Note: the PDK is modified. The flow below ran on IHP SG13G2 with a modified .lib file, in which the cells' delays, pin capacitances and power were randomly rescaled. The results are therefore not those of the original IHP SG13G2. The other PDK files (.lef, .gds, wire RC) are unchanged.

[src/rtl/fetch_pkg.sv]
// Shared types for the instruction fetch unit and its FIFOs.
package fetch_pkg;

    localparam int unsigned FETCH_XLEN = 32;

    // Fetch control states: RST while held in reset, RUN normally,
    // DRAIN while stale responses from before a redirect are still due.
    typedef enum logic [1:0] {
        ST_RST   = 2'd0,
        ST_RUN   = 2'd1,
        ST_DRAIN = 2'd2
    } fetch_state_e;

    // Prefetch queue entry; the queue stores the same {pc, inst} order at any XLEN.
    typedef struct packed {
        logic [FETCH_XLEN-1:0] pc;
        logic [FETCH_XLEN-1:0] inst;
    } fetch_entry_t;

    // Width of a counter able to hold 0..depth inclusive.
    function automatic int unsigned cnt_width(input int unsigned depth);
        return $clog2(depth + 1);
    endfunction

endpackage

[src/rtl/fifo_sync.sv]
// Synchronous FIFO with occupancy count and flush; DEPTH must be a power of two.
module fifo_sync
    import fetch_pkg::*;
#(
    parameter int unsigned WIDTH = 8,
    parameter int unsigned DEPTH = 4
) (
    input  logic                             clk_i,
    input  logic                             rst_i,
    input  logic                             flush_i,
    input  logic                             push_i,
    input  logic [WIDTH-1:0]                 wdata_i,
    input  logic                             pop_i,
    output logic [WIDTH-1:0]                 rdata_o,
    output logic [$clog2(DEPTH+1)-1:0]       count_o
);

    localparam int unsigned PW = $clog2(DEPTH);
    localparam int unsigned CW = cnt_width(DEPTH);

    logic [WIDTH-1:0] mem_q [DEPTH];
    logic [WIDTH-1:0] mem_d [DEPTH];
    logic [PW-1:0]    wr_ptr_q, wr_ptr_d;
    logic [PW-1:0]    rd_ptr_q, rd_ptr_d;
    logic [CW-1:0]    count_q, count_d;
    logic             do_push, do_pop;

    // Pointer/count update; flush empties the FIFO and wins over push/pop.
    always_comb begin
        mem_d    = mem_q;
        wr_ptr_d = wr_ptr_q;
        rd_ptr_d = rd_ptr_q;
        count_d  = count_q;
        do_pop   = pop_i && (count_q != '0);
        do_push  = push_i && ((count_q != CW'(DEPTH)) || do_pop);
        if (flush_i) begin
            wr_ptr_d = '0;
            rd_ptr_d = '0;
            count_d  = '0;
        end else begin
            if (do_push) begin
                mem_d[wr_ptr_q] = wdata_i;
                wr_ptr_d        = wr_ptr_q + PW'(1);
            end
            if (do_pop) begin
                rd_ptr_d = rd_ptr_q + PW'(1);
            end
            count_d = count_q + CW'(do_push) - CW'(do_pop);
        end
    end

    // Storage and pointer registers.
    always_ff @(posedge clk_i or posedge rst_i) begin
        if (rst_i) begin
            mem_q    <= '{default: '0};
            wr_ptr_q <= '0;
            rd_ptr_q <= '0;
            count_q  <= '0;
        end else begin
            mem_q    <= mem_d;
            wr_ptr_q <= wr_ptr_d;
            rd_ptr_q <= rd_ptr_d;
            count_q  <= count_d;
        end
    end

    assign rdata_o = mem_q[rd_ptr_q];
    assign count_o = count_q;

endmodule

[src/rtl/fetch_unit.sv]
// Instruction fetch unit: credit-limited prefetch into an in-order queue,
// with redirect handling that discards responses still in flight.
module fetch_unit
    import fetch_pkg::*;
#(
    parameter int unsigned   XLEN     = 32,
    parameter int unsigned   DEPTH    = 4,
    parameter logic [XLEN-1:0] RESET_PC = 32'h0000_0000
) (
    input  logic            clk_i,
    input  logic            rst_i,
    output logic            imem_req_o,
    output logic [XLEN-1:0] imem_addr_o,
    input  logic            imem_gnt_i,
    input  logic            imem_rvalid_i,
    input  logic [XLEN-1:0] imem_rdata_i,
    input  logic            redirect_i,
    input  logic [XLEN-1:0] redirect_pc_i,
    output logic            inst_valid_o,
    output logic [XLEN-1:0] inst_o,
    output logic [XLEN-1:0] inst_pc_o,
    input  logic            inst_ready_i
);

    localparam int unsigned CW = cnt_width(DEPTH);
    localparam int unsigned SW = CW + 1;
    localparam int unsigned QW = 2 * XLEN;

    fetch_state_e    state_q, state_d;
    logic [XLEN-1:0] fetch_pc_q, fetch_pc_d;
    logic [CW-1:0]   dcnt_q, dcnt_d;

    logic [CW-1:0]   qcnt;
    logic [CW-1:0]   ocnt;
    logic [QW-1:0]   q_head;
    logic [XLEN-1:0] inflight_pc;

    logic            credit_ok;
    logic            req;
    logic            grant;
    logic            drop;
    logic            q_push;
    logic            q_pop;
    logic            inst_valid;

    // Request credit, response routing and next-state computation.
    always_comb begin
        state_d    = state_q;
        fetch_pc_d = fetch_pc_q;
        dcnt_d     = dcnt_q;

        credit_ok  = (SW'(qcnt) + SW'(ocnt)) < SW'(DEPTH);
        req        = (state_q != ST_RST) && !redirect_i && credit_ok;
        grant      = req && imem_gnt_i;
        // A response in a redirect cycle is stale too, so it is dropped.
        drop       = imem_rvalid_i && (redirect_i || (dcnt_q != '0));
        q_push     = imem_rvalid_i && !drop;
        inst_valid = (qcnt != '0);
        q_pop      = inst_valid && inst_ready_i;

        if (redirect_i) begin
            fetch_pc_d = redirect_pc_i & ~XLEN'(3);
            dcnt_d     = ocnt - CW'(imem_rvalid_i);
        end else begin
            if (grant) begin
                fetch_pc_d = fetch_pc_q + XLEN'(4);
            end
            if (drop) begin
                dcnt_d = dcnt_q - CW'(1);
            end
        end

        if (state_q == ST_RST) begin
            state_d = ST_RUN;
        end else begin
            state_d = (dcnt_d != '0) ? ST_DRAIN : ST_RUN;
        end
    end

    // Control state registers.
    always_ff @(posedge clk_i or posedge rst_i) begin
        if (rst_i) begin
            state_q    <= ST_RST;
            fetch_pc_q <= RESET_PC;
            dcnt_q     <= '0;
        end else begin
            state_q    <= state_d;
            fetch_pc_q <= fetch_pc_d;
            dcnt_q     <= dcnt_d;
        end
    end

    // Addresses of granted requests, popped by every response (kept or dropped).
    fifo_sync #(
        .WIDTH (XLEN),
        .DEPTH (DEPTH)
    ) u_inflight (
        .clk_i   (clk_i),
        .rst_i   (rst_i),
        .flush_i (1'b0),
        .push_i  (grant),
        .wdata_i (fetch_pc_q),
        .pop_i   (imem_rvalid_i),
        .rdata_o (inflight_pc),
        .count_o (ocnt)
    );

    // Prefetch queue toward decode; a redirect flushes it after any same-cycle pop.
    fifo_sync #(
        .WIDTH (QW),
        .DEPTH (DEPTH)
    ) u_queue (
        .clk_i   (clk_i),
        .rst_i   (rst_i),
        .flush_i (redirect_i),
        .push_i  (q_push),
        .wdata_i ({inflight_pc, imem_rdata_i}),
        .pop_i   (q_pop),
        .rdata_o (q_head),
        .count_o (qcnt)
    );

    assign imem_req_o   = req;
    assign imem_addr_o  = fetch_pc_q;
    assign inst_valid_o = inst_valid;
    assign inst_o       = q_head[XLEN-1:0];
    assign inst_pc_o    = q_head[QW-1:XLEN];

    // The credit rule must keep the queue from ever receiving a response while full.
    a_no_overflow: assert property (@(posedge clk_i) disable iff (rst_i)
        !(q_push && (qcnt == CW'(DEPTH))));

    // Every response must match a granted request.
    a_resp_tracked: assert property (@(posedge clk_i) disable iff (rst_i)
        !(imem_rvalid_i && (ocnt == '0)));

endmodule
[config.mk]
export PLATFORM = ihp-sg13g2
export DESIGN_NAME = fetch_unit
export DESIGN_NICKNAME = d
export VERILOG_FILES = /design/src/rtl/fetch_pkg.sv /design/src/rtl/fifo_sync.sv /design/src/rtl/fetch_unit.sv
export SDC_FILE = /design/constraint.sdc
export NUM_CORES = 1
export LEC_CHECK = 0
export BUFFER_PORTS_ARGS = -buffer_cell sg13g2_buf_2
export CAP_MARGIN = 20
export CORE_MARGIN = 20
export CORE_UTILIZATION = 30
export CTS_BUF_LIST = sg13g2_buf_4 sg13g2_buf_8
export CTS_CLUSTER_DIAMETER = 80
export DETAILED_ROUTE_END_ITERATION = 6
export GPL_TIMING_DRIVEN = 1
export LIB_FILES = /design/modified/sg13g2_stdcell_typ_1p20V_25C.lib
export PLACE_DENSITY_LB_ADDON = 0.15
export SLEW_MARGIN = 0
export SYNTH_ARGS = -nofsm -noshare
export SYNTH_HDL_FRONTEND = slang
export SYNTH_SLANG_ARGS = --single-unit
[constraint.sdc]
create_clock -name clk_i -period 14.9 [get_ports clk_i]
set_clock_uncertainty 0.1 [all_clocks]
set_input_delay 2.235 -clock clk_i [delete_from_list [all_inputs] [get_ports clk_i]]
set_output_delay 2.235 -clock clk_i [all_outputs]
set_load 0.05 [all_outputs]
[ihp-sg13g2_excerpts/config.mk]
# From ihp-sg13g2/config.mk (excerpt)
# The design's config.mk overrides what is set with ?=.
export DONT_USE_CELLS += \
sg13g2_lgcp_1 \
sg13g2_sighold \
sg13g2_slgcp_1 \
sg13g2_dfrbp_2
export MIN_ROUTING_LAYER    ?= Metal2
export MAX_ROUTING_LAYER    ?= Metal5
[ihp-sg13g2_excerpts/tech.lef]
# From ihp-sg13g2/lef/sg13g2_tech.lef (excerpt)
LAYER Metal1
  TYPE ROUTING ;
  DIRECTION HORIZONTAL ;
  PITCH 0.42 ;
  WIDTH 0.16 ;
END Metal1
LAYER Metal2
  TYPE ROUTING ;
  DIRECTION VERTICAL ;
  PITCH 0.48 ;
  WIDTH 0.20 ;
END Metal2
LAYER Metal3
  TYPE ROUTING ;
  DIRECTION HORIZONTAL ;
  PITCH 0.42 ;
  WIDTH 0.20 ;
END Metal3
LAYER Metal4
  TYPE ROUTING ;
  DIRECTION VERTICAL ;
  PITCH 0.48 ;
  WIDTH 0.20 ;
END Metal4
LAYER Metal5
  TYPE ROUTING ;
  DIRECTION HORIZONTAL ;
  PITCH 0.42 ;
  WIDTH 0.20 ;
END Metal5
# From ihp-sg13g2/lef/sg13g2_stdcell.lef (excerpt)
SITE CoreSite
  CLASS CORE ;
  SIZE 0.48 BY 3.78 ;
END CoreSite
[ihp-sg13g2_excerpts/setRC.tcl]
# From ihp-sg13g2/setRC.tcl (excerpt)
# kohm/um and pF/um, for estimates until the routed wires are extracted.
set_layer_rc -layer Metal2 -resistance 2.53519E-03 -capacitance 1.69121E-04
set_layer_rc -layer Metal3 -resistance 1.54329E-03 -capacitance 1.82832E-04
set_layer_rc -layer Metal4 -resistance 6.31424E-04 -capacitance 1.66454E-04
set_layer_rc -layer Metal5 -resistance 6.84051E-04 -capacitance 8.57431E-05
set_wire_rc -signal -resistance 2.07259E-03 -capacitance 1.73072E-04
set_wire_rc -clock -resistance 2.48603E-03 -capacitance 1.44812E-04
[ihp-sg13g2_excerpts/modified/cells.lib]
/* modified .lib: these are not the original PDK's values */
/* Excerpt of the modified library that the flow read. Cells: for some kinds of gate, the type with
   the most instances after synthesis (run 1). It also covers part of the worst setup path after
   synthesis (run 1). Delay tables are given for some arcs of that path, cut to the rows and columns
   near its slews and loads. The other tables are samples, cut to their first index points.
   Everything else is left out. */
/* /design/modified/sg13g2_stdcell_typ_1p20V_25C.lib (modified) */
library (sg13g2_stdcell_typ_1p20V_25C) {
  delay_model : table_lookup;
  capacitive_load_unit (1,pf);
  leakage_power_unit : "1pW";
  time_unit : "1ns";
  voltage_unit : "1V";
  input_threshold_pct_fall : 50;
  input_threshold_pct_rise : 50;
  nom_voltage : 1.2;
  output_threshold_pct_fall : 50;
  output_threshold_pct_rise : 50;
  slew_lower_threshold_pct_fall : 20;
  slew_lower_threshold_pct_rise : 20;
  slew_upper_threshold_pct_fall : 80;
  slew_upper_threshold_pct_rise : 80;
  power_lut_template (POWER_7x7ds1) {
    variable_1 : input_transition_time;
    variable_2 : total_output_net_capacitance;
  }
  lu_table_template (TIMING_DELAY_7x7ds1) {
    variable_1 : input_net_transition;
    variable_2 : total_output_net_capacitance;
  }
  power_lut_template (passive_POWER_7x1ds1) {
    variable_1 : input_transition_time;
  }
  cell (sg13g2_a21oi_1) {
    area : 9.072;
    cell_leakage_power : 144.241;
    pin (Y) {
      direction : "output";
      function : "!((A1*A2)+B1)";
      max_capacitance : 0.3;
      timing () {
        related_pin : "A1";
        timing_sense : negative_unate;
        timing_type : combinational;
        cell_rise (TIMING_DELAY_7x7ds1) {
          index_1 ("0.0186, 0.0966");
          index_2 ("0.001, 0.0234, 0.039");
          values ( \
            "0.0816237, 0.310943, 0.467601", \
            "0.126407, 0.367422, 0.524817" \
          );
        }
      }
    }
    pin (A1) {
      direction : "input";
      capacitance : 0.00301392;
      rise_capacitance : 0.00298592;
      fall_capacitance : 0.00304192;
    }
    pin (A2) {
      direction : "input";
      capacitance : 0.00304949;
      rise_capacitance : 0.00309582;
      fall_capacitance : 0.00300316;
    }
    pin (B1) {
      direction : "input";
      capacitance : 0.00287829;
      rise_capacitance : 0.0029488;
      fall_capacitance : 0.00280779;
    }
  }
  cell (sg13g2_and4_1) {
    area : 14.5152;
    cell_leakage_power : 159.504;
    pin (X) {
      direction : "output";
      function : "(A*B*C*D)";
      max_capacitance : 0.3;
      timing () {
        related_pin : "A";
        timing_sense : positive_unate;
        timing_type : combinational;
        cell_rise (TIMING_DELAY_7x7ds1) {
          index_1 ("0.0186, 0.0966");
          index_2 ("0.001, 0.0234");
          values ( \
            "0.204809, 0.35397", \
            "0.258948, 0.409343" \
          );
        }
      }
    }
    pin (A) {
      direction : "input";
      capacitance : 0.00187212;
      rise_capacitance : 0.00186156;
      fall_capacitance : 0.00188268;
    }
    pin (B) {
      direction : "input";
      capacitance : 0.00197167;
      rise_capacitance : 0.00199891;
      fall_capacitance : 0.00194443;
    }
    pin (C) {
      direction : "input";
      capacitance : 0.00196804;
      rise_capacitance : 0.00200263;
      fall_capacitance : 0.00193345;
    }
    pin (D) {
      direction : "input";
      capacitance : 0.00197433;
      rise_capacitance : 0.00201637;
      fall_capacitance : 0.00193228;
    }
  }
  cell (sg13g2_buf_1) {
    area : 7.2576;
    cell_leakage_power : 86.0473;
    pin (X) {
      direction : "output";
      function : "A";
      max_capacitance : 0.3;
      timing () {
        related_pin : "A";
        timing_sense : positive_unate;
        timing_type : combinational;
        cell_fall (TIMING_DELAY_7x7ds1) {
          index_1 ("0.0186, 0.0966, 0.174, 0.3294");
          index_2 ("0.001, 0.0234, 0.039");
          values ( \
            "0.062711, 0.12839, 0.169901", \
            "0.101723, 0.169142, 0.210731", \
            "0.125451, 0.194522, 0.236241", \
            "0.157943, 0.231561, 0.273167" \
          );
        }
      }
      internal_power () {
        related_pin : "A";
        rise_power (POWER_7x7ds1) {
          index_1 ("0.0186, 0.0966, 0.174");
          index_2 ("0.001, 0.0234, 0.039");
          values ( \
            "0.00411438, 0.00440958, 0.004402", \
            "0.003919, 0.00416096, 0.00421626", \
            "0.00394635, 0.00412385, 0.00413006" \
          );
        }
      }
    }
    pin (A) {
      direction : "input";
      capacitance : 0.00194652;
      rise_capacitance : 0.00197175;
      fall_capacitance : 0.00192128;
    }
  }
  cell (sg13g2_buf_8) {
    area : 23.5872;
    pin (X) {
      direction : "output";
      function : "A";
      max_capacitance : 2.4;
      timing () {
        related_pin : "A";
        timing_sense : positive_unate;
        timing_type : combinational;
        cell_fall (TIMING_DELAY_7x7ds1) {
          index_1 ("0.0186, 0.0966");
          index_2 ("0.001, 0.1872");
          values ( \
            "0.0750186, 0.153015", \
            "0.119236, 0.198672" \
          );
        }
      }
    }
    pin (A) {
      direction : "input";
      capacitance : 0.00736657;
      rise_capacitance : 0.00748961;
      fall_capacitance : 0.00724354;
    }
  }
  cell (sg13g2_dfrbpq_1) {
    area : 48.9888;
    cell_leakage_power : 398.202;
    pin (Q) {
      direction : "output";
      function : "IQ";
      max_capacitance : 0.3;
      timing () {
        related_pin : "CLK";
        timing_sense : non_unate;
        timing_type : rising_edge;
        cell_rise (TIMING_DELAY_7x7ds1) {
          index_1 ("0.0186, 0.0966");
          index_2 ("0.001, 0.0234, 0.039");
          values ( \
            "0.237594, 0.336765, 0.402605", \
            "0.294702, 0.394747, 0.460764" \
          );
        }
      }
    }
    pin (CLK) {
      direction : "input";
      capacitance : 0.00282507;
      rise_capacitance : 0.00302874;
      fall_capacitance : 0.00258746;
      internal_power () {
        rise_power (passive_POWER_7x1ds1) {
          index_1 ("0.0186, 0.0966, 0.174");
          values ( \
            "0.00751182, 0.00724914, 0.00726709" \
          );
        }
      }
    }
    pin (D) {
      direction : "input";
      capacitance : 0.00144801;
      rise_capacitance : 0.00143772;
      fall_capacitance : 0.00145831;
    }
    pin (RESET_B) {
      direction : "input";
      capacitance : 0.00518839;
      rise_capacitance : 0.00519852;
      fall_capacitance : 0.00517995;
    }
    ff (IQ,IQN) {
      clear : "RESET_B'";
      clocked_on : "CLK";
      next_state : "D";
    }
  }
  cell (sg13g2_inv_1) {
    area : 5.4432;
    cell_leakage_power : 42.8422;
    pin (Y) {
      direction : "output";
      function : "!(A)";
      max_capacitance : 0.3;
      timing () {
        related_pin : "A";
        timing_sense : negative_unate;
        timing_type : combinational;
        cell_rise (TIMING_DELAY_7x7ds1) {
          index_1 ("0.0186, 0.0966");
          index_2 ("0.001, 0.0234, 0.039");
          values ( \
            "0.03496, 0.144325, 0.217833", \
            "0.0677168, 0.216544, 0.292981" \
          );
        }
      }
    }
    pin (A) {
      direction : "input";
      capacitance : 0.00283878;
      rise_capacitance : 0.00289001;
      fall_capacitance : 0.00278755;
    }
  }
  cell (sg13g2_mux2_1) {
    area : 18.144;
    cell_leakage_power : 182.291;
    pin (X) {
      direction : "output";
      function : "(!S*A0)+(S*A1)";
      max_capacitance : 0.3;
      timing () {
        related_pin : "A0";
        timing_sense : positive_unate;
        timing_type : combinational;
        cell_rise (TIMING_DELAY_7x7ds1) {
          index_1 ("0.0186, 0.0966");
          index_2 ("0.001, 0.0234");
          values ( \
            "0.093315, 0.176728", \
            "0.135262, 0.219067" \
          );
        }
      }
      internal_power () {
        related_pin : "S";
        rise_power (POWER_7x7ds1) {
          index_1 ("0.0186, 0.0966");
          index_2 ("0.001, 0.0234");
          values ( \
            "0.00544606, 0.00567442", \
            "0.00539126, 0.00560804" \
          );
        }
      }
    }
    pin (A0) {
      direction : "input";
      capacitance : 0.00219663;
      rise_capacitance : 0.00223018;
      fall_capacitance : 0.00216308;
    }
    pin (A1) {
      direction : "input";
      capacitance : 0.00227884;
      rise_capacitance : 0.00231225;
      fall_capacitance : 0.00224543;
    }
    pin (S) {
      direction : "input";
      capacitance : 0.00398974;
      rise_capacitance : 0.00402631;
      fall_capacitance : 0.00395318;
    }
  }
  cell (sg13g2_nand2_1) {
    area : 7.2576;
    cell_leakage_power : 89.3702;
    pin (Y) {
      direction : "output";
      function : "!(A*B)";
      max_capacitance : 0.3;
      timing () {
        related_pin : "A";
        timing_sense : negative_unate;
        timing_type : combinational;
        cell_rise (TIMING_DELAY_7x7ds1) {
          index_1 ("0.0186, 0.0966, 0.174");
          index_2 ("0.001, 0.0234");
          values ( \
            "0.0281703, 0.107707", \
            "0.0541949, 0.160596", \
            "0.0671823, 0.202502" \
          );
        }
      }
    }
    pin (A) {
      direction : "input";
      capacitance : 0.00242418;
      rise_capacitance : 0.00245922;
      fall_capacitance : 0.00238914;
    }
    pin (B) {
      direction : "input";
      capacitance : 0.00250162;
      rise_capacitance : 0.00260067;
      fall_capacitance : 0.00240257;
    }
  }
  cell (sg13g2_nor2b_1) {
    area : 9.072;
    cell_leakage_power : 168.033;
    pin (Y) {
      direction : "output";
      function : "!(A+!B_N)";
      max_capacitance : 0.3;
    }
    pin (A) {
      direction : "input";
      capacitance : 0.00198797;
      rise_capacitance : 0.00203822;
      fall_capacitance : 0.00193771;
    }
    pin (B_N) {
      direction : "input";
      capacitance : 0.00154083;
      rise_capacitance : 0.00156137;
      fall_capacitance : 0.0015203;
    }
  }
  cell (sg13g2_nor3_1) {
    area : 9.072;
    pin (Y) {
      direction : "output";
      function : "!(A+B+C)";
      max_capacitance : 0.3;
      timing () {
        related_pin : "A";
        timing_sense : negative_unate;
        timing_type : combinational;
        cell_rise (TIMING_DELAY_7x7ds1) {
          index_1 ("0.0966, 0.174, 0.3294");
          index_2 ("0.0234, 0.039, 0.0648, 0.108");
          values ( \
            "0.427207, 0.620332, 0.939242, 1.47211", \
            "0.457803, 0.65123, 0.970249, 1.50324", \
            "0.513268, 0.710017, 1.02974, 1.56318" \
          );
        }
      }
    }
    pin (A) {
      direction : "input";
      capacitance : 0.00204747;
      rise_capacitance : 0.00201969;
      fall_capacitance : 0.00207524;
    }
    pin (B) {
      direction : "input";
      capacitance : 0.00205514;
      rise_capacitance : 0.0020486;
      fall_capacitance : 0.00206168;
    }
    pin (C) {
      direction : "input";
      capacitance : 0.00197116;
      rise_capacitance : 0.0020238;
      fall_capacitance : 0.00191851;
    }
  }
  cell (sg13g2_o21ai_1) {
    area : 9.072;
    cell_leakage_power : 103.845;
    pin (Y) {
      direction : "output";
      function : "!((A1+A2)*B1)";
      max_capacitance : 0.3;
      timing () {
        related_pin : "A1";
        timing_sense : negative_unate;
        timing_type : combinational;
        cell_rise (TIMING_DELAY_7x7ds1) {
          index_1 ("0.0186, 0.0966, 0.174");
          index_2 ("0.001, 0.0234, 0.039");
          values ( \
            "0.124994, 0.418182, 0.61894", \
            "0.178301, 0.47878, 0.680067", \
            "0.212963, 0.530641, 0.732664" \
          );
        }
      }
    }
    pin (A1) {
      direction : "input";
      capacitance : 0.00276467;
      rise_capacitance : 0.00284063;
      fall_capacitance : 0.00268871;
    }
    pin (A2) {
      direction : "input";
      capacitance : 0.00273929;
      rise_capacitance : 0.00289258;
      fall_capacitance : 0.002586;
    }
    pin (B1) {
      direction : "input";
      capacitance : 0.0026319;
      rise_capacitance : 0.00270569;
      fall_capacitance : 0.0025581;
    }
  }
  cell (sg13g2_or3_1) {
    area : 12.7008;
    cell_leakage_power : 79.2499;
    pin (X) {
      direction : "output";
      function : "(A+B+C)";
      max_capacitance : 0.3;
      timing () {
        related_pin : "A";
        timing_sense : positive_unate;
        timing_type : combinational;
        cell_rise (TIMING_DELAY_7x7ds1) {
          index_1 ("0.0186, 0.0966, 0.174");
          index_2 ("0.001, 0.0234");
          values ( \
            "0.0929612, 0.190364", \
            "0.151836, 0.249807", \
            "0.191864, 0.291407" \
          );
        }
      }
    }
    pin (A) {
      direction : "input";
      capacitance : 0.0020235;
      rise_capacitance : 0.00203175;
      fall_capacitance : 0.00201525;
    }
    pin (B) {
      direction : "input";
      capacitance : 0.00197155;
      rise_capacitance : 0.00200022;
      fall_capacitance : 0.00194289;
    }
    pin (C) {
      direction : "input";
      capacitance : 0.0018744;
      rise_capacitance : 0.00194952;
      fall_capacitance : 0.00179929;
    }
  }
  cell (sg13g2_tielo) {
    area : 7.2576;
    cell_leakage_power : 72.8885;
    pin (L_LO) {
      direction : "output";
      function : "0";
    }
  }
  cell (sg13g2_xnor2_1) {
    area : 14.5152;
    cell_leakage_power : 171.395;
    pin (Y) {
      direction : "output";
      function : "!(A^B)";
      max_capacitance : 0.3;
      timing () {
        related_pin : "A";
        timing_sense : non_unate;
        timing_type : combinational;
        cell_rise (TIMING_DELAY_7x7ds1) {
          index_1 ("0.0186, 0.0966");
          index_2 ("0.001, 0.0234");
          values ( \
            "0.0663632, 0.227426", \
            "0.0999641, 0.266671" \
          );
        }
      }
    }
    pin (A) {
      direction : "input";
      capacitance : 0.00584666;
      rise_capacitance : 0.00588118;
      fall_capacitance : 0.00581214;
    }
    pin (B) {
      direction : "input";
      capacitance : 0.00529184;
      rise_capacitance : 0.00531399;
      fall_capacitance : 0.00526969;
    }
  }
}
(results with the modified .lib)
Yosys cells after proc, flatten, opt, wreduce, memory -nomap -nowiden. Index checks and enable logic that the tools add are counted.

Register bits: 435. Word-level logic and storage cells: 93. Output and inout port bits: 98. Bits of input ports: 70.

Bitwise gates (word level): 5. Add/subtract/negate cells: 12. Reduce and logical (&&, ||, !) cells: 27. $lt $le $gt $ge: 7. Equality and inequality tests: 2. Muxes and demuxes: 23.

Operators by type and width (number): bitwise mux 256 bit (1); two-way mux 64 bit (3); two-way mux 32 bit (5); binary-select mux 64 bit (select 2 bit) (1); bitwise mux 128 bit (1); demux 64 bit (select 2 bit) (1); binary-select mux 32 bit (select 2 bit) (1); demux 32 bit (select 2 bit) (1); adder 32 x 3 -> 32 bit (second input constant) (1); greater-or-equal comparator 3 bit (second input constant) (4); logical AND 1 bit (12); two-way mux 2 bit (6); inverter 2 -> 3 bit (4); nonzero test 3 bit (4); two-way mux 3 bit (3); subtractor 3 x 1 -> 3 bit (3); adder 2 x 1 -> 2 bit (second input constant) (4); nonzero test 2 bit (4); adder 3 x 1 -> 3 bit (2); less-than comparator 3 x 1 -> 1 bit (second input constant) (2); inequality test 3 bit (second input constant) (2); adder 3 x 3 -> 4 bit (1); less-than comparator 4 x 3 -> 1 bit (second input constant) (1); logical OR 1 bit (3); 5 further kinds (6).

Depth between registers and ports, before layout. Gate-level depths: netlist (run 1).

Depth in word-level cells: 9. Gate-level depth with buffers: 12. Depth with buffers taken out: 5.

Cells and area by module. From an unflattened synthesis (run 1), not the netlist that was laid out.

Cell total of the unflattened synthesis: 1321. Area total of the unflattened synthesis: 36525.0 um2.

Modules (own cells, without submodules): fifo_sync at u_queue (instances 1, area each 21422.6 um2, cells an instance 680, seq. area each 12884.1 um2); fifo_sync at u_inflight (instances 1, area each 11002.5 um2, cells an instance 369, seq. area each 6613.5 um2); fetch_unit (instances 1, area each 4099.9 um2, cells an instance 272, seq. area each 1714.6 um2).

Least setup slack after synthesis (run 1). OpenSTA, ideal clock, no wires.

Path type: input -> output. From: in redirect_i. To: out imem_req_o. Arrival time: 3.547 ns. Stages: 5. Data required time: 12.565 ns. Slack: 9.018 ns. Buffers on the path: 4. Cells stage by stage: buf_8 -> buf_1 -> buf_1 -> buf_1 -> nor3_1.

Longest elaborated chain between the ends: 3.

RTL lines: from (decl) (line fetch_unit.sv:17) `input logic redirect_i,`; logical NOT 1 bit (line fetch_unit.sv:53) `req = (state_q != ST_RST) && !redirect_i && credit_ok;`; logical AND 1 bit (2 in series) (line fetch_unit.sv:53); to (decl) (line fetch_unit.sv:12) `output logic imem_req_o,`.

Every way passes these cells.

Worst setup path after layout (run 1). Ends and elaborated chain as after synthesis.

The excerpt's cells in the synthesized netlist (run 1).
Cells by type: dfrbpq_1 (number 417, area of all instances 20428.3 um2); mux2_1 (number 376, area of all instances 6822.1 um2); buf_1 (number 61, area of all instances 442.7 um2); nand2_1 (number 44, area of all instances 319.3 um2); o21ai_1 (number 39, area of all instances 353.8 um2); buf_8 (number 28, area of all instances 660.4 um2); nor2b_1 (number 18, area of all instances 163.3 um2); xnor2_1 (number 15, area of all instances 217.7 um2); inv_1 (number 12, area of all instances 65.3 um2); a21oi_1 (number 11, area of all instances 99.8 um2); nor3_1 (number 7, area of all instances 63.5 um2); or3_1 (number 6, area of all instances 76.2 um2); and4_1 (number 4, area of all instances 58.1 um2); tielo (number 1, area of all instances 7.3 um2); types not in the excerpt (25) (number 281, area of all instances 5655.2 um2); total (number 1320, area of all instances 35433.2 um2).

Worst setup path after synthesis (run 1), arc by arc. OpenSTA, ideal clock, no wires.

Path type: input -> output. Input arrival: 2.2350 ns.

Arc by arc: buf_8 (pins A -> X, transitions fall -> fall, input transition 0.0000 ns, fanout 8, load 0.0260 pF, cell delay 0.0749 ns, output arrival 2.3099 ns); buf_1 (pins A -> X, transitions fall -> fall, input transition 0.0294 ns, fanout 10, load 0.0212 pF, cell delay 0.1275 ns, output arrival 2.4374 ns); buf_1 (pins A -> X, transitions fall -> fall, input transition 0.0874 ns, fanout 10, load 0.0269 pF, cell delay 0.1737 ns, output arrival 2.6112 ns); buf_1 (pins A -> X, transitions fall -> fall, input transition 0.1080 ns, fanout 10, load 0.0251 pF, cell delay 0.1774 ns, output arrival 2.7886 ns); nor3_1 (pins A -> Y, transitions fall -> rise, input transition 0.1019 ns, fanout 1, load 0.0500 pF, cell delay 0.7584 ns, output arrival 3.5470 ns).

Arrival time: 3.5470 ns. Data required time: 12.5650 ns. Slack: 9.0180 ns.

(results with the modified .lib)
==> results.json, run 1 <==
{
  "outcome": "complete, no violations",
  "holdPathStages": 1,
  "grt_pass1_wl_mm": 101,
  "drv_slew": 0,
  "cts.htree.levels": 3,
  "drt-total-wl_mm": 67.8,
  "crit_family": "buffers and inverters",
  "ant_nets": 0,
  "rsz0062_at_grt": "false",
  "gp_congestion": 0.511,
  "synth_comb_area_leader": "multiplexers",
  "avgSynthCellArea_um2": 26.8,
  "synth_compound_area_share_pct": 1.76,
  "stdcell_count": 1599,
  "n_fill_cell": 7247,
  "cp.depth": 4,
  "track_usage_pct": 5.95,
  "ys_types": 39,
  "tns_ns": 0,
  "p_leak_nw": 6280,
  "fin_crit_sh_pct": 35.7,
  "tightest_slew_ns": 0.617,
  "route.vias.total": 11100,
  "fin_area_um2": 38100,
  "vdd_drop_max_uv": 840,
  "netlist_area_um2": 35400,
  "final_common_cell": "dfrbpq_1",
  "crit_chain": "buf_2 > buf_1 > nor3_1 > buf_2",
  "max_stage_delay_ns": 0.25,
  "numCtsBuffers": 63,
  "dieArea_um2": 147000,
  "grt_max_degree": 9,
  "wire_per_inst_um": 42.4,
  "coreArea_um2": 117000,
  "drt-initial-drc-count": 356,
  "cp_max_fo": 8,
  "cts_hold_buffers": 0,
  "p_sw_uw": 791,
  "swShare_pct": 30.4,
  "post-dp-hpwl_mm": 50.7,
  "fmax_ghz": 0.188,
  "critPathLaunchType": "input port",
  "cp_slowest_cell": "buf_2",
  "port_buffers": 161,
  "multi_input_area_um2": 13000,
  "firstDrtPassIters": 4,
  "cts_sinks": 417,
  "final_cell_mix": "dfrbpq_1, mux2_1, buf_1",
  "cp.required_ns": 12.57,
  "num-nets-final": 1662,
  "seq_power_share_pct": 54.0,
  "postCtsSetupRepairBufs": 0,
  "drive_gt1_share_pct": 15.2,
  "ys_seq_area_share_pct": 57.7,
  "io_pins": 168,
  "slew_headroom_pct": 75.4,
  "clk_path_buf_depth": 3,
  "critPathArrivalTime_ns": 2.98,
  "muxShareOfSynthArea_pct": 29.1,
  "pwr-share-comb_pct": 25.5,
  "p_per_area_nw_per_um2": 68.2,
  "cts.repair.resized": 0,
  "area_growth_pct": 7.42,
  "initial_core_util_pct": 30.3,
  "drv_fanout": 0,
  "fp.dieH_um": 384,
  "rows": 90,
  "path_class": "in -> out",
  "synthSimpleGateAreaFrac_pct": 4.92,
  "p_int_mw": 1.80,
  "final-seq-area_um2": 20400,
  "placed_cells": 1527,
  "power_frac_clock_pct": 20.4,
  "clockRootBuffer": "buf_8",
  "synth-xor-area-share_pct": 0.983,
  "placedInstanceArea_um2": 36400,
  "hold_viol_final": 0,
  "cpMostUsedCell": "buf_2",
  "cp-end-kind": "output pin",
  "period_needed_ns": 5.31,
  "yosys_warnings": 1,
  "grt.overflow.total": 0,
  "die_width_um": 384,
  "ys_seq_elements": 417,
  "route.detailed.drc": 0,
  "viasPerCell": 6.95,
  "synthCells": 1320,
  "hp-class": "reg -> reg",
  "cts_tree": "built",
  "tap_cells": 0,
  "clk_pin_slew_worst_paths_ns": 0.04,
  "antennaDiodeCount": 0,
  "crit_buf_inv": 3,
  "setup_viol": 0,
  "drv_cap": 0,
  "insertion_delay_ns": 0.39,
  "grt_pass1_vias": 12800,
  "reg2reg_depth": 8,
  "antenna_found_initial": 0
}
[sequential cells by signal, indices dropped and copies added (netlist names)]
register and count:
u_queue.rd_ptr_q 2, state_q 2, imem_addr_o 30, u_queue.mem_q 248
u_queue.count_o 3, u_inflight.count_o 3, u_inflight.mem_q 120, dcnt_q 3
u_inflight.rd_ptr_q 2, u_inflight.wr_ptr_q 2, u_queue.wr_ptr_q 2
[Yosys cell counts]
cell      count  area (um2)
or3_2         1        14.5
nor3_2        3        49.0
a21o_1        5        63.5
dfrbpq_1    417       20400
a21oi_1      11        99.8
and4_1        4        58.1
nor3_1        7        63.5
xnor2_1      15         218
mux2_1      376        6820
nor2b_1      18         163
nand3b_1      3        38.1
buf_16        2        90.7
a22oi_1       7        75.9
and3_1        3        38.1
nand3_1      26         236
buf_4        28         406
nor2_1       17         123
nand4_1      19         207
mux4_1       92        3510
xor2_1        9         131
a221oi_1      1        14.5
a21oi_2       1        14.5
nor2_2        2        21.8
and3_2        1        12.7
nor4_1        8        87.1
inv_1        12        65.3
nand2b_2      2        29.0
buf_1        61         443
nor4_2        1        21.8
and2_1        2        18.1
or2_1         4        36.3
nand2b_1      8        72.6
buf_8        28         660
o21ai_1      39         354
or3_1         6        76.2
or4_1         4        58.1
nand2_1      44         319
buf_2        32         290
tielo         1        7.26
[metrics by stage]
stage                     util, %  hold WS [ns]  power [mW]  setup slack [ns]
final                        32.6         0.353        2.60              9.59
after global routing         32.6         0.365        2.74              9.47
after CTS                    32.6         0.358        2.63              9.56
after detailed placement     31.2         0.340        2.10              9.55
after global placement       31.2         0.338        2.10              9.54
after floorplan                 -         0.324        1.90              5.64
[logic make-up after synthesis]
| kind of cell | count (synthesis) |
|---|---|
| multiplexers | 468 |
| flip-flops | 417 |
| AND/OR/NAND/NOR | 183 |
| buffers and inverters | 163 |
| AO/OA/AOI/OAI | 64 |
| XOR/XNOR | 24 |
| other | 1 |
[power groups by stage]
stage	logic [mW]	registers (mW)	clock network, mW
after global routing	0.733	1.43	0.581
after detailed placement	0.682	1.42	0
after CTS	0.686	1.41	0.538
final	0.663	1.40	0.531
after floorplan	0.486	1.41	0
after global placement	0.680	1.42	0
[worst reg2reg max path, delay by kind of cell, from the launching register on]
| kind | cells | stage delay [ns] |
|---|---|---|
| and+or+nand+nor | 4 | 1.49 |
| buffers and inverters | 3 | 0.94 |
| DFF | 1 | 0.37 |
| muxes | 1 | 0.26 |
[routing by layer]
metal / GRT usage [%] / routed length [um] / part of all wire (%)
Metal2: 13.6 / 34800 / 51
Metal3: 10.5 / 32700 / 48
Metal4: 0 / 279 / 0.41
Metal5: 0 / 0 / 0
[cell type report]
type	count	share of cell area [%]
multi-input cells	739	34.3
clock inverters	4	0.0667
repair buffers	355	7.54
inverters	12	0.176
flip-flops and latches	417	53.7
clock buffers	68	4.21
tie cells	4	0.0763
[final timing paths]
| kind | startpoint | end | slack [ns] |
|---|---|---|---|
| min in group asynchronous | rst_i | u_queue.mem_q[155] | 2.38 |
| max in group asynchronous | rst_i | imem_addr_o[19] | 10.38 |
| min reg2reg | u_inflight.mem_q[112] | u_inflight.mem_q[112] | 0.35 |
| max | redirect_i | imem_req_o | 9.59 |
| max reg2reg | u_inflight.count_o[0] | u_inflight.mem_q[2] | 11.56 |
| min | u_inflight.mem_q[112] | u_inflight.mem_q[112] | 0.35 |
(Power assumes the default switching activity.)
==> run 2: changes to the inputs <==
clock period = 4.78 ns   (was 14.9 ns; I/O delays follow)
(results with the modified .lib)
==> results.json, run 2 (synthesis results as in run 1) <==
{
  "cp.required_ns": 3.96,
  "critPathLaunchType": "register",
  "drive_gt1_share_pct": 15.9,
  "reg2reg_depth": 6,
  "cts_hold_buffers": 0,
  "insertion_delay_ns": 0.39,
  "cp-end-kind": "output pin",
  "largest_reg_flops": 248,
  "placedInstanceArea_um2": 36500,
  "seq_power_share_pct": 54.4,
  "tightest_slew_ns": 0.661,
  "fp.dieH_um": 384,
  "p_per_area_nw_per_um2": 211,
  "cts.repair.resized": 0,
  "path_class": "reg -> out",
  "setup_viol": 0,
  "hold_viol_final": 0,
  "wire_per_inst_um": 42.3,
  "grt.overflow.total": 0,
  "hp-class": "reg -> reg",
  "clockRootBuffer": "buf_8",
  "rsz0062_at_grt": "false",
  "slew_headroom_pct": 73.6,
  "drv_slew": 0,
  "tap_cells": 0,
  "fin_crit_sh_pct": 65.0,
  "drt-total-wl_mm": 68.0,
  "cp_slowest_cell": "dfrbpq_1",
  "r2r-start": "u_inflight.count_o[0]",
  "crit_start": "u_queue.rd_ptr_q[0]",
  "largest_register": "u_queue.mem_q",
  "route.vias.total": 11100,
  "die_width_um": 384,
  "clk_path_buf_depth": 3,
  "coreArea_um2": 117000,
  "rows": 90,
  "cp_max_fo": 8,
  "regToRegSetupSlack_ns": 1.92,
  "swShare_pct": 30.3,
  "tns_ns": 0,
  "dieArea_um2": 147000,
  "cts_sinks": 417,
  "gp_congestion": 0.510,
  "final_cell_mix": "dfrbpq_1, mux2_1, buf_1",
  "max_stage_delay_ns": 0.44,
  "drv_fanout": 0,
  "grt_max_degree": 9,
  "grt_pass1_vias": 12800,
  "antennaDiodeCount": 0,
  "numCtsBuffers": 64,
  "port_buffers": 161,
  "clk_pin_slew_worst_paths_ns": 0.04,
  "cp.depth": 5,
  "io_pins": 168,
  "crit_family": "buffers and inverters",
  "cts_tree": "built",
  "post-dp-hpwl_mm": 50.6,
  "firstDrtPassIters": 4,
  "route.detailed.drc": 0,
  "pwr-share-comb_pct": 25.4,
  "crit_chain": "buf_1 > buf_1 > buf_1 > mux4_1 > buf_2",
  "cpMostUsedCell": "buf_1",
  "track_usage_pct": 5.96,
  "num-nets-final": 1670,
  "critPathArrivalTime_ns": 2.29,
  "grt_pass1_wl_mm": 101,
  "crit_buf_inv": 4,
  "outcome": "complete, no violations",
  "n_fill_cell": 7243,
  "drt-initial-drc-count": 376,
  "power_frac_clock_pct": 20.3,
  "period_needed_ns": 3.11,
  "cts.htree.levels": 3,
  "drv_cap": 0,
  "fmax_ghz": 0.322,
  "final_common_cell": "dfrbpq_1",
  "r2r_end": "u_inflight.mem_q[31]",
  "p_leak_nw": 6280,
  "antenna_found_initial": 0,
  "initial_core_util_pct": 30.3,
  "vdd_drop_max_uv": 2460,
  "postCtsSetupRepairBufs": 0,
  "p_sw_mw": 2.45,
  "p_int_mw": 5.61,
  "fin_area_um2": 38100,
  "crit_path_end": "inst_o[27]",
  "viasPerCell": 6.94,
  "area_growth_pct": 7.62,
  "ant_nets": 0
}
## run 2: worst min-delay path by stage
stage | cells past startpoint | start | to | slack (ns)
6_report | 1 | u_inflight.mem_q[47] | u_inflight.mem_q[47] | 0.35
5_1_grt | 1 | u_inflight.mem_q[95] | u_inflight.mem_q[95] | 0.37
4_1_cts | 1 | u_queue.mem_q[131] | u_queue.mem_q[131] | 0.36
3_5_place_dp | 1 | u_queue.mem_q[89] | u_queue.mem_q[89] | 0.34
3_3_place_gp | 1 | u_queue.mem_q[196] | u_queue.mem_q[196] | 0.34
2_1_floorplan | 1 | u_queue.mem_q[100] | u_queue.mem_q[100] | 0.32
## run 2: routing by layer
metal | up-vias | wire length (um) | GRT usage (%)
Metal5 | - | 0 | 0
Metal4 | 0 | 135 | 0
Metal3 | 32 | 33300 | 10.5
Metal2 | 5321 | 34600 | 13.5
Metal1 | 5785 | - | -
## run 2: worst register-to-register path, stage by stage, from the launching register on
cell and delay, ns:
dfrbpq_1 0.36, nand3_1 0.19, nand4_1 0.44, nor2_2 0.36
and3_1 0.61, buf_1 0.35, mux2_1 0.26
## run 2: final cells by class
| class | count | area [um2] | area share, % |
|---|---|---|---|
| Sequential cell | 417 | 20400 | 53.6 |
| Multi-Input combinational cell | 739 | 13000 | 34.2 |
| Timing Repair Buffer | 362 | 2940 | 7.71 |
| Clock buffer | 67 | 1580 | 4.14 |
| Inverter | 12 | 70.8 | 0.186 |
| Clock inverter | 5 | 45.4 | 0.119 |
| Tie cell | 4 | 29.0 | 0.0761 |
## run 2: stage by stage
stage | std cells | power (mW) | setup WS (ns) | util (%) | hold WS (ns)
6_report | 1606 | 8.06 | 1.67 | 32.7 | 0.353
5_1_grt | 1606 | 8.54 | 1.41 | 32.7 | 0.368
4_1_cts | 1606 | 8.18 | 1.55 | 32.7 | 0.358
3_5_place_dp | 1534 | 6.54 | 1.33 | 31.3 | 0.340
3_3_place_gp | 1534 | 6.52 | 1.37 | 31.3 | 0.338
2_1_floorplan | 1323 | 5.87 | 0.291 | - | 0.324
## run 2: power groups by stage
stage          clock network (mW)  logic [mW]  registers [mW]
2_1_floorplan                   0        1.52            4.36
6_report                     1.63        2.04            4.38
3_3_place_gp                    0        2.10            4.42
3_5_place_dp                    0        2.11            4.43
5_1_grt                      1.81        2.27            4.46
4_1_cts                      1.67        2.12            4.39
==> run 3: changes to the inputs <==
clock period = 3.1 ns   (was 4.78 ns; I/O delays follow)
(results with the modified .lib)
==> results.json, run 3 (synthesis results as in run 1) <==
{
  "outcome": "complete, no violations",
  "post-dp-hpwl_mm": 51.1,
  "hold_path.startpoint": "redirect_pc_i[2]",
  "period_needed_ns": 2.67,
  "cts.repair.resized": 0,
  "path_class": "reg -> out",
  "drive_gt1_share_pct": 16.9,
  "insertion_delay_ns": 0.39,
  "antennaDiodeCount": 0,
  "drv_cap": 0,
  "drv_fanout": 0,
  "tap_cells": 0,
  "crit_chain": "buf_2 > buf_1 > mux4_1 > buf_2",
  "largest_register": "u_queue.mem_q",
  "rows": 90,
  "regToRegSetupSlack_ns": 0.51,
  "r2r-start": "u_queue.count_o[0]",
  "slew_headroom_pct": 79.1,
  "hold_viol_final": 0,
  "crit_start": "u_queue.rd_ptr_q[1]",
  "num-nets-final": 1688,
  "clk_path_buf_depth": 3,
  "route.vias.total": 11200,
  "route.detailed.drc": 0,
  "cts_sinks": 417,
  "numCtsBuffers": 64,
  "postCtsSetupRepairBufs": 0,
  "cp.depth": 4,
  "wire_per_inst_um": 42.1,
  "clockRootBuffer": "buf_8",
  "cpMostUsedCell": "buf_2",
  "reg2reg_depth": 7,
  "grt.overflow.total": 0,
  "post-route-util_pct": 32.8,
  "dieArea_um2": 147000,
  "crit_buf_inv": 3,
  "placed_cells": 1552,
  "tightest_slew_ns": 0.524,
  "drv_slew": 0,
  "critPathLaunchType": "register",
  "clk_pin_slew_worst_paths_ns": 0.04,
  "final_common_cell": "dfrbpq_1",
  "stdcell_count": 1627,
  "cp_slowest_cell": "dfrbpq_1",
  "cp-end-kind": "output pin",
  "grt_pass1_vias": 12800,
  "ant_nets": 0,
  "cp.required_ns": 2.53,
  "largest_reg_flops": 248,
  "r2r_end": "u_inflight.mem_q[86]",
  "viasPerCell": 6.85,
  "p_leak_nw": 6250,
  "drt-total-wl_mm": 68.4,
  "crit_family": "buffers and inverters",
  "holdPathStages": 3,
  "setup_viol": 0,
  "coreArea_um2": 117000,
  "crit_path_end": "inst_o[5]",
  "cts_hold_buffers": 0,
  "track_usage_pct": 6.01,
  "tns_ns": 0,
  "hp-class": "in -> reg",
  "fmax_ghz": 0.374,
  "final_cell_mix": "dfrbpq_1, mux2_1, buf_2",
  "antenna_found_initial": 0,
  "fin_crit_sh_pct": 86.2,
  "critPathArrivalTime_ns": 2.11,
  "cts.htree.levels": 3,
  "rsz0062_at_grt": "false",
  "port_buffers": 161,
  "cts_tree": "built",
  "p_per_area_nw_per_um2": 325,
  "io_pins": 168,
  "drt-initial-drc-count": 367,
  "grt_pass1_wl_mm": 102,
  "max_stage_delay_ns": 0.44,
  "vdd_drop_max_uv": 3200,
  "firstDrtPassIters": 4,
  "gp_congestion": 0.510,
  "area_growth_pct": 8.07,
  "initial_core_util_pct": 30.3,
  "cp_max_fo": 8,
  "grt_max_degree": 9,
  "die_width_um": 384,
  "fp.dieH_um": 384
}
[run 3: cell type report]
type / count / area (um2)
clock buffer: 65 / 1530
timing repair buffer: 380 / 3100
fill: 7288 / 78500
clock inverter: 10 / 78.0
sequential: 417 / 20400
inverter: 12 / 78.0
tie: 4 / 29.0
multi-input combinational: 739 / 13000
[run 3: through the flow]
step	area, um2	hold slack, ns	setup WS, ns	total power [mW]
4_1_cts	38300	0.154	0.274	12.6
2_1_floorplan	35500	0.324	0.498	9.02
3_3_place_gp	36700	0.338	0.280	10.1
3_5_place_dp	36700	0.340	0.218	10.1
5_1_grt	38300	0.137	0.170	13.2
6_report	38300	0.207	0.427	12.4
[run 3: report_power, final]
part	switching [mW]	internal, mW
combinational	1.96	1.21
sequential	0.461	6.29
clock	1.38	1.12
[run 3: how the worst min path moves through the flow]
stage                         end  slack (ns)
2_1_floorplan  u_queue.mem_q[100]        0.32
3_3_place_gp   u_queue.mem_q[113]        0.34
3_5_place_dp   u_queue.mem_q[253]        0.34
4_1_cts            imem_addr_o[2]        0.15
5_1_grt           imem_addr_o[13]        0.14
6_report           imem_addr_o[2]        0.21
[run 3: routing by layer]
| metal | GRT usage (%) | wire length, um | up-vias | share of wire [%] |
|---|---|---|---|---|
| Metal5 | 0 | 0 | - | 0 |
| Metal4 | 0 | 336 | 0 | 0.49 |
| Metal3 | 10.7 | 33600 | 45 | 49 |
| Metal2 | 13.6 | 34500 | 5289 | 50 |
| Metal1 | - | - | 5819 | - |
[run 3: worst min-delay path: stages]
cell     delay, ns
buf_2         0.07
nand2_1       0.04
o21ai_1       0.07
